$ cat config.mk
export PLATFORM = asap7
export DESIGN_NAME = vga_blit_master
export DESIGN_NICKNAME = d
export VERILOG_FILES = /design/src/rtl/vga_pkg.sv /design/src/rtl/blit_raster_ctr.sv /design/src/rtl/vga_blit_master.sv
export SDC_FILE = /design/constraint.sdc
export NUM_CORES = 1
export LEC_CHECK = 0
export BUFFER_PORTS_ARGS = -buffer_cell BUFx2_ASAP7_75t_R
export CORE_MARGIN = 1
export CORE_UTILIZATION = 38
export CORNER = WC
export CTS_CLUSTER_SIZE = 14
export DETAILED_ROUTE_END_ITERATION = 8
export SLEW_MARGIN = 10
export SYNTH_ARGS = -nofsm -noshare
export SYNTH_HDL_FRONTEND = slang
export SYNTH_HIERARCHICAL = 1
export SYNTH_MINIMUM_KEEP_SIZE = 0
export SYNTH_SLANG_ARGS = --single-unit
$ cat constraint.sdc
# times in ps, capacitances in fF
create_clock -name clk -period 1260 [get_ports clk]
set_input_delay 189 -clock clk [delete_from_list [all_inputs] [get_ports clk]]
set_output_delay 189 -clock clk [all_outputs]
set_load 1 [all_outputs]
$ cat src/rtl/vga_pkg.sv
// Shared definitions for the VGA plot path: screen geometry, plot register
// address, the plot write payload and the blit FSM state encoding.
package vga_pkg;

    localparam int unsigned SCR_W = 160;
    localparam int unsigned SCR_H = 120;

    localparam logic [3:0] VGA_ADDR_PLOT = 4'd0;

    // One plot write: {pad, y, x, reserved, brightness}
    typedef struct packed {
        logic       pad;
        logic [6:0] y;
        logic [7:0] x;
        logic [7:0] rsvd;
        logic [7:0] brightness;
    } plot_word_t;

    typedef enum logic [1:0] {
        ST_IDLE  = 2'd0,
        ST_FETCH = 2'd1,
        ST_WRITE = 2'd2,
        ST_DONE  = 2'd3
    } blit_state_t;

    function automatic plot_word_t pack_plot(input logic [6:0] y,
                                             input logic [7:0] x,
                                             input logic [7:0] b);
        plot_word_t w;
        w.pad        = 1'b0;
        w.y          = y;
        w.x          = x;
        w.rsvd       = 8'h00;
        w.brightness = b;
        return w;
    endfunction

endpackage

$ cat src/rtl/blit_raster_ctr.sv
// Raster-order col/row counter for an IMG_W x IMG_H source image.
// last_c flags the final pixel (col=IMG_W-1, row=IMG_H-1).
module blit_raster_ctr #(
    parameter int unsigned IMG_W = 28,
    parameter int unsigned IMG_H = 28,
    parameter int unsigned CW    = (IMG_W > 1) ? $clog2(IMG_W) : 1,
    parameter int unsigned RW    = (IMG_H > 1) ? $clog2(IMG_H) : 1
) (
    input  logic          clk,
    input  logic          reset,
    input  logic          clear,
    input  logic          advance,
    output logic [CW-1:0] col,
    output logic [RW-1:0] row,
    output logic          last_c
);

    localparam logic [CW-1:0] COL_MAX = CW'(IMG_W - 1);
    localparam logic [RW-1:0] ROW_MAX = RW'(IMG_H - 1);

    assign last_c = (col == COL_MAX) && (row == ROW_MAX);

    // Column wraps at the image width and carries into the row
    always_ff @(posedge clk or posedge reset) begin
        if (reset) begin
            col <= '0;
            row <= '0;
        end else if (clear) begin
            col <= '0;
            row <= '0;
        end else if (advance) begin
            if (col == COL_MAX) begin
                col <= '0;
                row <= (row == ROW_MAX) ? '0 : row + RW'(1);
            end else begin
                col <= col + CW'(1);
            end
        end
    end

endmodule

$ cat src/rtl/vga_blit_master.sv
// Streams a raster-ordered grayscale image into Avalon-MM plot writes at a
// programmable screen origin, clipping off-screen pixels.
// Optional macro VGA_BLIT_SCALE2_EN: each source pixel becomes a 2x2 block.
module vga_blit_master
    import vga_pkg::*;
#(
    parameter int unsigned IMG_W = 28,
    parameter int unsigned IMG_H = 28
) (
    input  logic        clk,
    input  logic        reset,
    input  logic        start,
    input  logic [7:0]  x0,
    input  logic [6:0]  y0,
    output logic        busy,
    output logic        done,
    input  logic        pix_valid,
    input  logic [7:0]  pix_data,
    output logic        pix_ready,
    output logic [3:0]  vga_address,
    output logic        vga_write,
    output logic [31:0] vga_writedata,
    input  logic        vga_waitrequest
);

    localparam int unsigned CW = (IMG_W > 1) ? $clog2(IMG_W) : 1;
    localparam int unsigned RW = (IMG_H > 1) ? $clog2(IMG_H) : 1;

    blit_state_t   state, state_d;
    logic [7:0]    x0_q;
    logic [6:0]    y0_q;
    plot_word_t    wdata_q, wdata_d;
    logic          busy_d, done_d, ready_d, write_d;
    logic          org_ld, ctr_clr, ctr_adv;
    logic [CW-1:0] col;
    logic [RW-1:0] row;
    logic          last_c;

    assign vga_address   = VGA_ADDR_PLOT;
    assign vga_writedata = wdata_q;

    blit_raster_ctr #(
        .IMG_W (IMG_W),
        .IMG_H (IMG_H),
        .CW    (CW),
        .RW    (RW)
    ) u_ctr (
        .clk     (clk),
        .reset   (reset),
        .clear   (ctr_clr),
        .advance (ctr_adv),
        .col     (col),
        .row     (row),
        .last_c  (last_c)
    );

`ifdef VGA_BLIT_SCALE2_EN
    // Sub-pixel idx: bit0 = dx, bit1 = dy; write order is idx 0..3
    function automatic logic [3:0] sub_mask(input logic [9:0] bx, input logic [8:0] by);
        logic [3:0] m;
        for (int i = 0; i < 4; i++) begin
            m[i] = ((bx + 10'(i % 2)) < 10'(SCR_W)) && ((by + 9'(i / 2)) < 9'(SCR_H));
        end
        return m;
    endfunction

    function automatic logic [1:0] low_idx(input logic [3:0] m);
        if (m[0])      return 2'd0;
        else if (m[1]) return 2'd1;
        else if (m[2]) return 2'd2;
        else           return 2'd3;
    endfunction

    function automatic plot_word_t sub_word(input logic [9:0] bx, input logic [8:0] by,
                                            input logic [1:0] idx, input logic [7:0] b);
        return pack_plot(7'(by + 9'(idx[1])), 8'(bx + 10'(idx[0])), b);
    endfunction

    logic [9:0] bx, bx_q, bx_d;
    logic [8:0] by, by_q, by_d;
    logic [7:0] pix_q, pix_d;
    logic [3:0] mask_q, mask_d, fmask, rem_c;
    logic [1:0] sub_c;

    assign bx    = 10'(x0_q) + 10'({col, 1'b0});
    assign by    = 9'(y0_q) + 9'({row, 1'b0});
    assign fmask = sub_mask(bx, by);
    assign sub_c = low_idx(mask_q);
    assign rem_c = mask_q & ~(4'b0001 << sub_c);

    // Per-pixel block origin, brightness and pending sub-pixel mask
    always_ff @(posedge clk or posedge reset) begin
        if (reset) begin
            bx_q   <= '0;
            by_q   <= '0;
            pix_q  <= '0;
            mask_q <= '0;
        end else begin
            bx_q   <= bx_d;
            by_q   <= by_d;
            pix_q  <= pix_d;
            mask_q <= mask_d;
        end
    end
`else
    logic [8:0] sx;
    logic [7:0] sy;
    logic       on_c;

    assign sx   = 9'(x0_q) + 9'(col);
    assign sy   = 8'(y0_q) + 8'(row);
    assign on_c = (sx < 9'(SCR_W)) && (sy < 8'(SCR_H));
`endif

    // FSM state register
    always_ff @(posedge clk or posedge reset) begin
        if (reset) state <= ST_IDLE;
        else       state <= state_d;
    end

    // Next state, datapath controls and next registered outputs
    always_comb begin
        state_d = state;
        wdata_d = wdata_q;
        org_ld  = 1'b0;
        ctr_clr = 1'b0;
        ctr_adv = 1'b0;
`ifdef VGA_BLIT_SCALE2_EN
        bx_d    = bx_q;
        by_d    = by_q;
        pix_d   = pix_q;
        mask_d  = mask_q;
`endif
        case (state)
            ST_IDLE: begin
                if (start) begin
                    org_ld  = 1'b1;
                    ctr_clr = 1'b1;
                    state_d = ST_FETCH;
                end
            end
            ST_FETCH: begin
                if (pix_valid) begin
`ifdef VGA_BLIT_SCALE2_EN
                    if (fmask != 4'b0000) begin
                        state_d = ST_WRITE;
                        bx_d    = bx;
                        by_d    = by;
                        pix_d   = pix_data;
                        mask_d  = fmask;
                        wdata_d = sub_word(bx, by, low_idx(fmask), pix_data);
                    end else begin
                        ctr_adv = 1'b1;
                        state_d = last_c ? ST_DONE : ST_FETCH;
                    end
`else
                    if (on_c) begin
                        state_d = ST_WRITE;
                        wdata_d = pack_plot(7'(sy), 8'(sx), pix_data);
                    end else begin
                        ctr_adv = 1'b1;
                        state_d = last_c ? ST_DONE : ST_FETCH;
                    end
`endif
                end
            end
            ST_WRITE: begin
                if (!vga_waitrequest) begin
`ifdef VGA_BLIT_SCALE2_EN
                    if (rem_c != 4'b0000) begin
                        mask_d  = rem_c;
                        wdata_d = sub_word(bx_q, by_q, low_idx(rem_c), pix_q);
                    end else begin
                        mask_d  = 4'b0000;
                        ctr_adv = 1'b1;
                        state_d = last_c ? ST_DONE : ST_FETCH;
                    end
`else
                    ctr_adv = 1'b1;
                    state_d = last_c ? ST_DONE : ST_FETCH;
`endif
                end
            end
            ST_DONE: state_d = ST_IDLE;
            default: state_d = ST_IDLE;
        endcase
        busy_d  = (state_d == ST_FETCH) || (state_d == ST_WRITE);
        done_d  = (state_d == ST_DONE);
        ready_d = (state_d == ST_FETCH);
        write_d = (state_d == ST_WRITE);
    end

    // Registered outputs, origin latch and write payload
    always_ff @(posedge clk or posedge reset) begin
        if (reset) begin
            busy      <= 1'b0;
            done      <= 1'b0;
            pix_ready <= 1'b0;
            vga_write <= 1'b0;
            wdata_q   <= '0;
            x0_q      <= '0;
            y0_q      <= '0;
        end else begin
            busy      <= busy_d;
            done      <= done_d;
            pix_ready <= ready_d;
            vga_write <= write_d;
            wdata_q   <= wdata_d;
            if (org_ld) begin
                x0_q <= x0;
                y0_q <= y0;
            end
        end
    end

endmodule

==> results.yml, run 1 <==
sta:
  clock_skew_ps: 6.665
  finalCritPeriodShare_pct: 66.99
  tightest_slew_ps: 247.6
  fmax_mhz: 1185
  slew_viol_final: 0
  setup_violations: 0
  setup_tns_ps: 0
  finalCriticalPeriod_ps: 844.1
  relSlewSlack_pct: 22.62
  rsz0062_at_grt: "no"
  hold_viol: 0
critical_path:
  reg2reg_slack_ps: 416
  crit_arrival_ps: 897
  cp.depth: 14
  crit_type: "reg2reg"
  cp_cell_sequence: "INVx1 > AND2x2 > FAx1 > INVx1 > MAJx2 > OA211x2 > AO222x2 > OR5x1 > NAND2x1 > AO32x1 > INVx1 > OR4x2 > OR3x1 > AOI21x1"
  path_max_fanout: 8
  worstPathRequired_ps: 1313
  crit_family: "simple AND/OR/NAND/NOR gates"
  endpoint_kind: "flop"
  worst_path_most_repeated_cell: "INVx1"
  reg2reg_to: "u_ctr/col[4]"
  crit_start: "y0_q[0]"
  timing.rr.start: "y0_q[0]"
  cp_num_buf_inv: 3
  cp_slowest_cell: "DFFASRHQNx1"
  slowest_delay_ps: 106
  critPathCapture: "u_ctr/col[4]"
  cp-start-kind: "flop"
  worst_r2r_path_depth: 14
place:
  portBuffers: 54
  finalWeightedCongestion: 0.5371
  dp_hpwl_um: 699.7
clock_network:
  clock_latency_ps: 88
  cts_made_buffers: 5
  clockBufferDepth: 2
  clkSinkCount: 54
  cts-htree-levels: 2
  cts_setup_buffers: 0
  path_clk_slew_ps: 48
  cts_root_buffer: "BUFx4"
  tritoncts: "done"
  cts_resized: 0
  cts_hold_buffers: 0
yosys:
  synthesis.area_sq_um: 48.97
  synth_seq_cells: 54
  synth_ff_type: "DFFASRHQNx1"
  yosys_warnings: 33
  synthArstFlopShare_pct: 100.0
  post_synth_num_cell_types: 42
  synthSimpleGateAreaFrac_pct: 17.89
  synth_compound_area_share_pct: 20.51
  synth_xor_area_share_pct: 5.895
  synth_fa_ha_area_share_pct: 2.709
  netlist_instances: 361
  yosysSeqAreaShare_pct: 41.80
  synth_comb_area_leader: "compound AO/OA/AOI/OAI gates"
  avgSynthCellArea_sq_um: 0.1357
layout:
  drive_gt1_share_pct: 38.44
  final_common_cell: "INVx1"
  area_growth_pct: 16.14
  final_cell_mix: "INVx1, BUFx2, DFFASRHQNx1, TIEHIx1, OA21x2"
  diodes: 0
  nNetsFinal: 492
worst_hold_path:
  min_path_type: "reg2reg"
power_and_ir_drop:
  power_mw: 0.2034
  peakVddDrop_uv: 1587
  power_density_nw_per_um2: 3576
  power_leakage_nw: 539.1
detailed_routing:
  m3WireLength_um: 421
  first_pass_iters: 3
  post_drt_wl_per_cell_um: 1.675
  drtIter0Drc: 100
  ant_nets: 0
  vias: 3353
  wl_m2_um: 380
  dr_wl_m4_um: 69
  vias_per_cell: 6.152
  wl_um: 913
  drc: 0
global_routing:
  grt_max_degree: 35
  overflow: 0
  track_usage_pct: 6.341
  grt_pass1_vias: 3133
  grt_pass1_wl_mm: 1.483
die:
  core.rowCount: 41
  pin_count: 68
  dieArea_sq_um: 178.3
  die_h_um: 13.35
  dieWidth_um: 13.35
  initial_core_util_pct: 39.20
  coreArea_sq_um: 124.9
flow_run:
  drv_cap: 0
status:
  outcome: "complete, no violations"
==> cells in the mapped netlist, types with 2 or more instances <==
master	n	area [sq um]
OR3x1	3	0.2624
INVx1	62	2.712
OA211x2	9	1.050
AND3x1	18	1.575
AOI21x1	11	1.283
OR5x1	3	0.3499
OA21x2	33	3.368
BUFx6f	4	0.5832
NOR2x1	8	0.6998
AO222x2	2	0.3499
INVx2	5	0.2916
AO21x1	25	2.187
AND4x1	5	0.5103
AND2x2	15	1.312
NAND2x1	18	1.575
FAx1	2	0.4082
AO32x1	2	0.2333
OA222x2	2	0.3499
BUFx5	2	0.2333
BUFx2	21	1.531
DFFASRHQNx1	54	20.47
XNOR2x2	17	2.726
AND4x2	2	0.2333
TIEHIx1	2	0.08748
MAJx2	7	0.9185
AND5x1	2	0.2333
OR2x2	12	1.050
==> flip-flops by register name (all words and copies together), names as in the netlist <==
name,count
done,1
u_ctr/col,5
vga_write,1
u_ctr/row,5
x0_q,8
busy,1
vga_writedata,23
y0_q,7
state,2
pix_ready,1
==> power breakdown <==
group          switching, mW  internal (mW)
combinational         0.0499         0.0568
sequential            0.0123         0.0617
clock                 0.0136        0.00858
total                 0.0758          0.127
==> worst min path at each step <==
stage	startpoint	to	slack, ps	depth (start not counted)
floorplan	vga_writedata[22]	vga_writedata[22]	81	1
global placement	vga_writedata[28]	vga_writedata[28]	85	1
detailed placement	vga_writedata[28]	vga_writedata[28]	85	1
CTS	vga_writedata[28]	vga_writedata[28]	84	1
global route	vga_writedata[28]	vga_writedata[28]	87	1
finish	vga_writedata[22]	vga_writedata[22]	83	1
==> cell type report <==
type	instances	area (sq um)
repair buffers	57	4.155
multi-input cells	210	23.02
tie cells	67	2.931
clock buffers	6	0.6853
flip-flops and latches	54	20.47
clock inverters	2	0.2041
well taps	82	2.391
fillers	685	68.06
inverters	67	3.018
==> through the flow <==
stage / util, % / setup slack (ps) / instance area [sq um] / cells / hold WS [ps]
final: 45.52 / 415.9 / 56.88 / 545 / 82.80
after global routing: 45.52 / 390.5 / 56.88 / 545 / 87.36
after CTS: 45.52 / 416.2 / 56.88 / 545 / 84.05
after detailed placement: 44.81 / 425.2 / 55.99 / 537 / 84.75
after global placement: 44.81 / 437.6 / 55.99 / 537 / 85.02
after floorplan: - / 429.7 / 51.77 / 425 / 80.67
==> metal layers <==
metal / vias up / part of all wire, % / GRT usage, %
M7: - / 0 / 0
M6: 0 / 0 / 0
M5: 0 / 4.6 / 2.365
M4: 45 / 7.6 / 1.991
M3: 155 / 46 / 12.02
M2: 1849 / 42 / 14.89
M1: 1304 / - / -
==> cell families after synthesis <==
logic type / after synthesis
and+or+nand+nor: 92
DFF: 54
AOI/OAI and AO/OA: 91
xor gates and xnor gates: 18
buffers and inverters: 94
other: 3
adders and majority gates: 9
(Power assumes the default switching activity.)
==> inputs of run 2 (changes only) <==
==> constraint.sdc (replaced) <==
# times in ps, capacitances in fF
create_clock -name clk -period 815 [get_ports clk]
set_input_delay 122.25 -clock clk [delete_from_list [all_inputs] [get_ports clk]]
set_output_delay 122.25 -clock clk [all_outputs]
set_load 1 [all_outputs]
==> run 2 against run 1 <==
  * Global-route usage about the same
  * Combinational power increased by 57%
  * Cell area increased by 1.3%
  * Register-to-register slack got worse by 390 ps
  * Clock skew decreased by 0.43 ps
  * Sequential power increased by 55%
  * Setup slack got worse by 390 ps
  * Sequential share of layout area decreased by 0.47 points
  * Non-clock buffer count increased by 7
  * Wire length decreased by 0.22%
  * Cell count increased by 1.3%
  * Critical endpoint unchanged
  * Largest cell class unchanged
  * Largest power group unchanged
==> results.yml, run 2 (synthesized netlist as in run 1, its figures left out) <==
status:
  outcome: "complete, no violations"
place:
  dp_hpwl_um: 711.5
  finalWeightedCongestion: 0.5532
  portBuffers: 54
power_and_ir_drop:
  power_density_nw_per_um2: 5455
  p_clk_share_pct: 10.1
  comb_power_share_pct: 53.4
  p_int_mw: 0.1956
  power_leakage_nw: 552.7
  peakVddDrop_uv: 3291
  switching_share_pct: 37.60
  seqPwrFrac_pct: 36.5
  p_switching_mw: 0.1182
detailed_routing:
  vias: 3387
  first_pass_iters: 3
  wl_um: 911
  drc: 0
  vias_per_cell: 6.136
  post_drt_wl_per_cell_um: 1.650
  drtIter0Drc: 33
  ant_nets: 0
critical_path:
  path_max_fanout: 4
  crit_type: "reg2reg"
  cp_num_buf_inv: 3
  crit_family: "simple AND/OR/NAND/NOR gates"
  cp_slowest_cell: "DFFASRHQNx1"
  reg2reg_slack_ps: 30
  cp_cell_sequence: "INVx2 > AND2x4 > FAx1 > INVx1 > MAJx2 > OA211x2 > AO222x2 > OR5x1 > NAND2x2 > AO32x1 > INVx1 > OR4x2 > OR3x1 > AOI21x1"
  worst_path_most_repeated_cell: "INVx1"
  cp-start-kind: "flop"
  reg2reg_to: "u_ctr/col[4]"
  crit_arrival_ps: 839
  worstPathRequired_ps: 869
  worst_r2r_path_depth: 14
  timing.rr.start: "y0_q[0]"
  slowest_delay_ps: 101
  endpoint_kind: "flop"
clock_network:
  cts_root_buffer: "BUFx4"
  clock_latency_ps: 87
  cts-htree-levels: 2
  tritoncts: "done"
  clockBufferDepth: 2
  cts_made_buffers: 5
  cts_resized: 0
  clkSinkCount: 54
  path_clk_slew_ps: 48
die:
  dieWidth_um: 13.35
  die_h_um: 13.35
  coreArea_sq_um: 124.9
  initial_core_util_pct: 39.20
  pin_count: 68
  dieArea_sq_um: 178.3
  core.rowCount: 41
layout:
  final_cell_mix: "BUFx2, INVx1, DFFASRHQNx1, TIEHIx1, OA21x2"
  diodes: 0
  final_common_cell: "BUFx2"
  drive_gt1_share_pct: 39.79
  nNetsFinal: 499
  area_growth_pct: 17.68
  largest_register_ffs: 23
sta:
  finalCritPeriodShare_pct: 96.29
  setup_tns_ps: 0
  hold_ws_ps: 60.32
  fmax_mhz: 1274
  hold_viol: 0
  slew_viol_final: 0
  clock_skew_ps: 6.240
  tightest_slew_ps: 199.9
  setup_violations: 0
  relSlewSlack_pct: 37.52
  finalCriticalPeriod_ps: 784.8
  rsz0062_at_grt: "no"
global_routing:
  track_usage_pct: 6.373
  grt_pass1_wl_mm: 1.475
  overflow: 0
  grt_max_degree: 26
  grt_pass1_vias: 3176
worst_hold_path:
  min_path_type: "in2reg"
  hold_depth: 2
  min_to: "vga_writedata[2]"
  min-delay-start: "pix_data[2]"
flow_run:
  drv_cap: 0
## run 2: repair_timing
action	4_1_cts	5_1_grt
hold buffers	0	0
setup buffers	0	1
endpoints found under the setup margin	0	1
## run 2: per-stage QoR
stage,area [sq um],setup WS [ps],cells,total power [mW],utilization [%]
after floorplan,51.90,0.7295,425,0.2606,-
after global placement,56.56,37.82,543,0.2839,45.27
after detailed placement,56.56,26.59,543,0.2855,45.27
after CTS,57.56,17.91,551,0.3166,46.07
after global routing,57.63,6.408,552,0.3292,46.13
final,57.63,30.24,552,0.3144,46.13
## run 2: area by class of cell
| type | count | area (sq um) |
|---|---|---|
| clock inverter | 3 | 0.4957 |
| timing repair buffer | 64 | 4.666 |
| multi-input combinational | 210 | 23.14 |
| tap | 82 | 2.391 |
| sequential | 54 | 20.47 |
| fill | 706 | 67.30 |
| inverter | 67 | 3.033 |
| tie | 67 | 2.931 |
| clock buffer | 5 | 0.5103 |
## run 2: layer usage
layer / vias up / wire [um] / track usage [%]
M4: 37 / 67 / 2.036
M5: 0 / 38 / 2.250
M2: 1872 / 401 / 15.63
M6: 0 / 0 / 0
M1: 1318 / - / -
M3: 160 / 404 / 11.61
M7: - / 0 / 0
## run 2: how the worst max path moves through the flow
stage / from / slack [ps] / cells after the start / to
6_report: y0_q[0] / 30 / 14 / u_ctr/col[4]
5_1_grt: u_ctr/row[0] / 6 / 14 / u_ctr/col[4]
4_1_cts: y0_q[0] / 18 / 14 / u_ctr/col[4]
3_5_place_dp: y0_q[0] / 27 / 14 / u_ctr/col[4]
3_3_place_gp: y0_q[0] / 38 / 14 / u_ctr/col[4]
2_1_floorplan: u_ctr/row[0] / 0.7 / 17 / u_ctr/col[4]
## run 2: power by group through the flow
stage	registers (mW)	logic [mW]	clock network [mW]
5_1_grt	0.117	0.178	0.0346
4_1_cts	0.115	0.169	0.0326
6_report	0.115	0.168	0.0318
2_1_floorplan	0.114	0.146	0
3_5_place_dp	0.117	0.168	0
3_3_place_gp	0.117	0.167	0
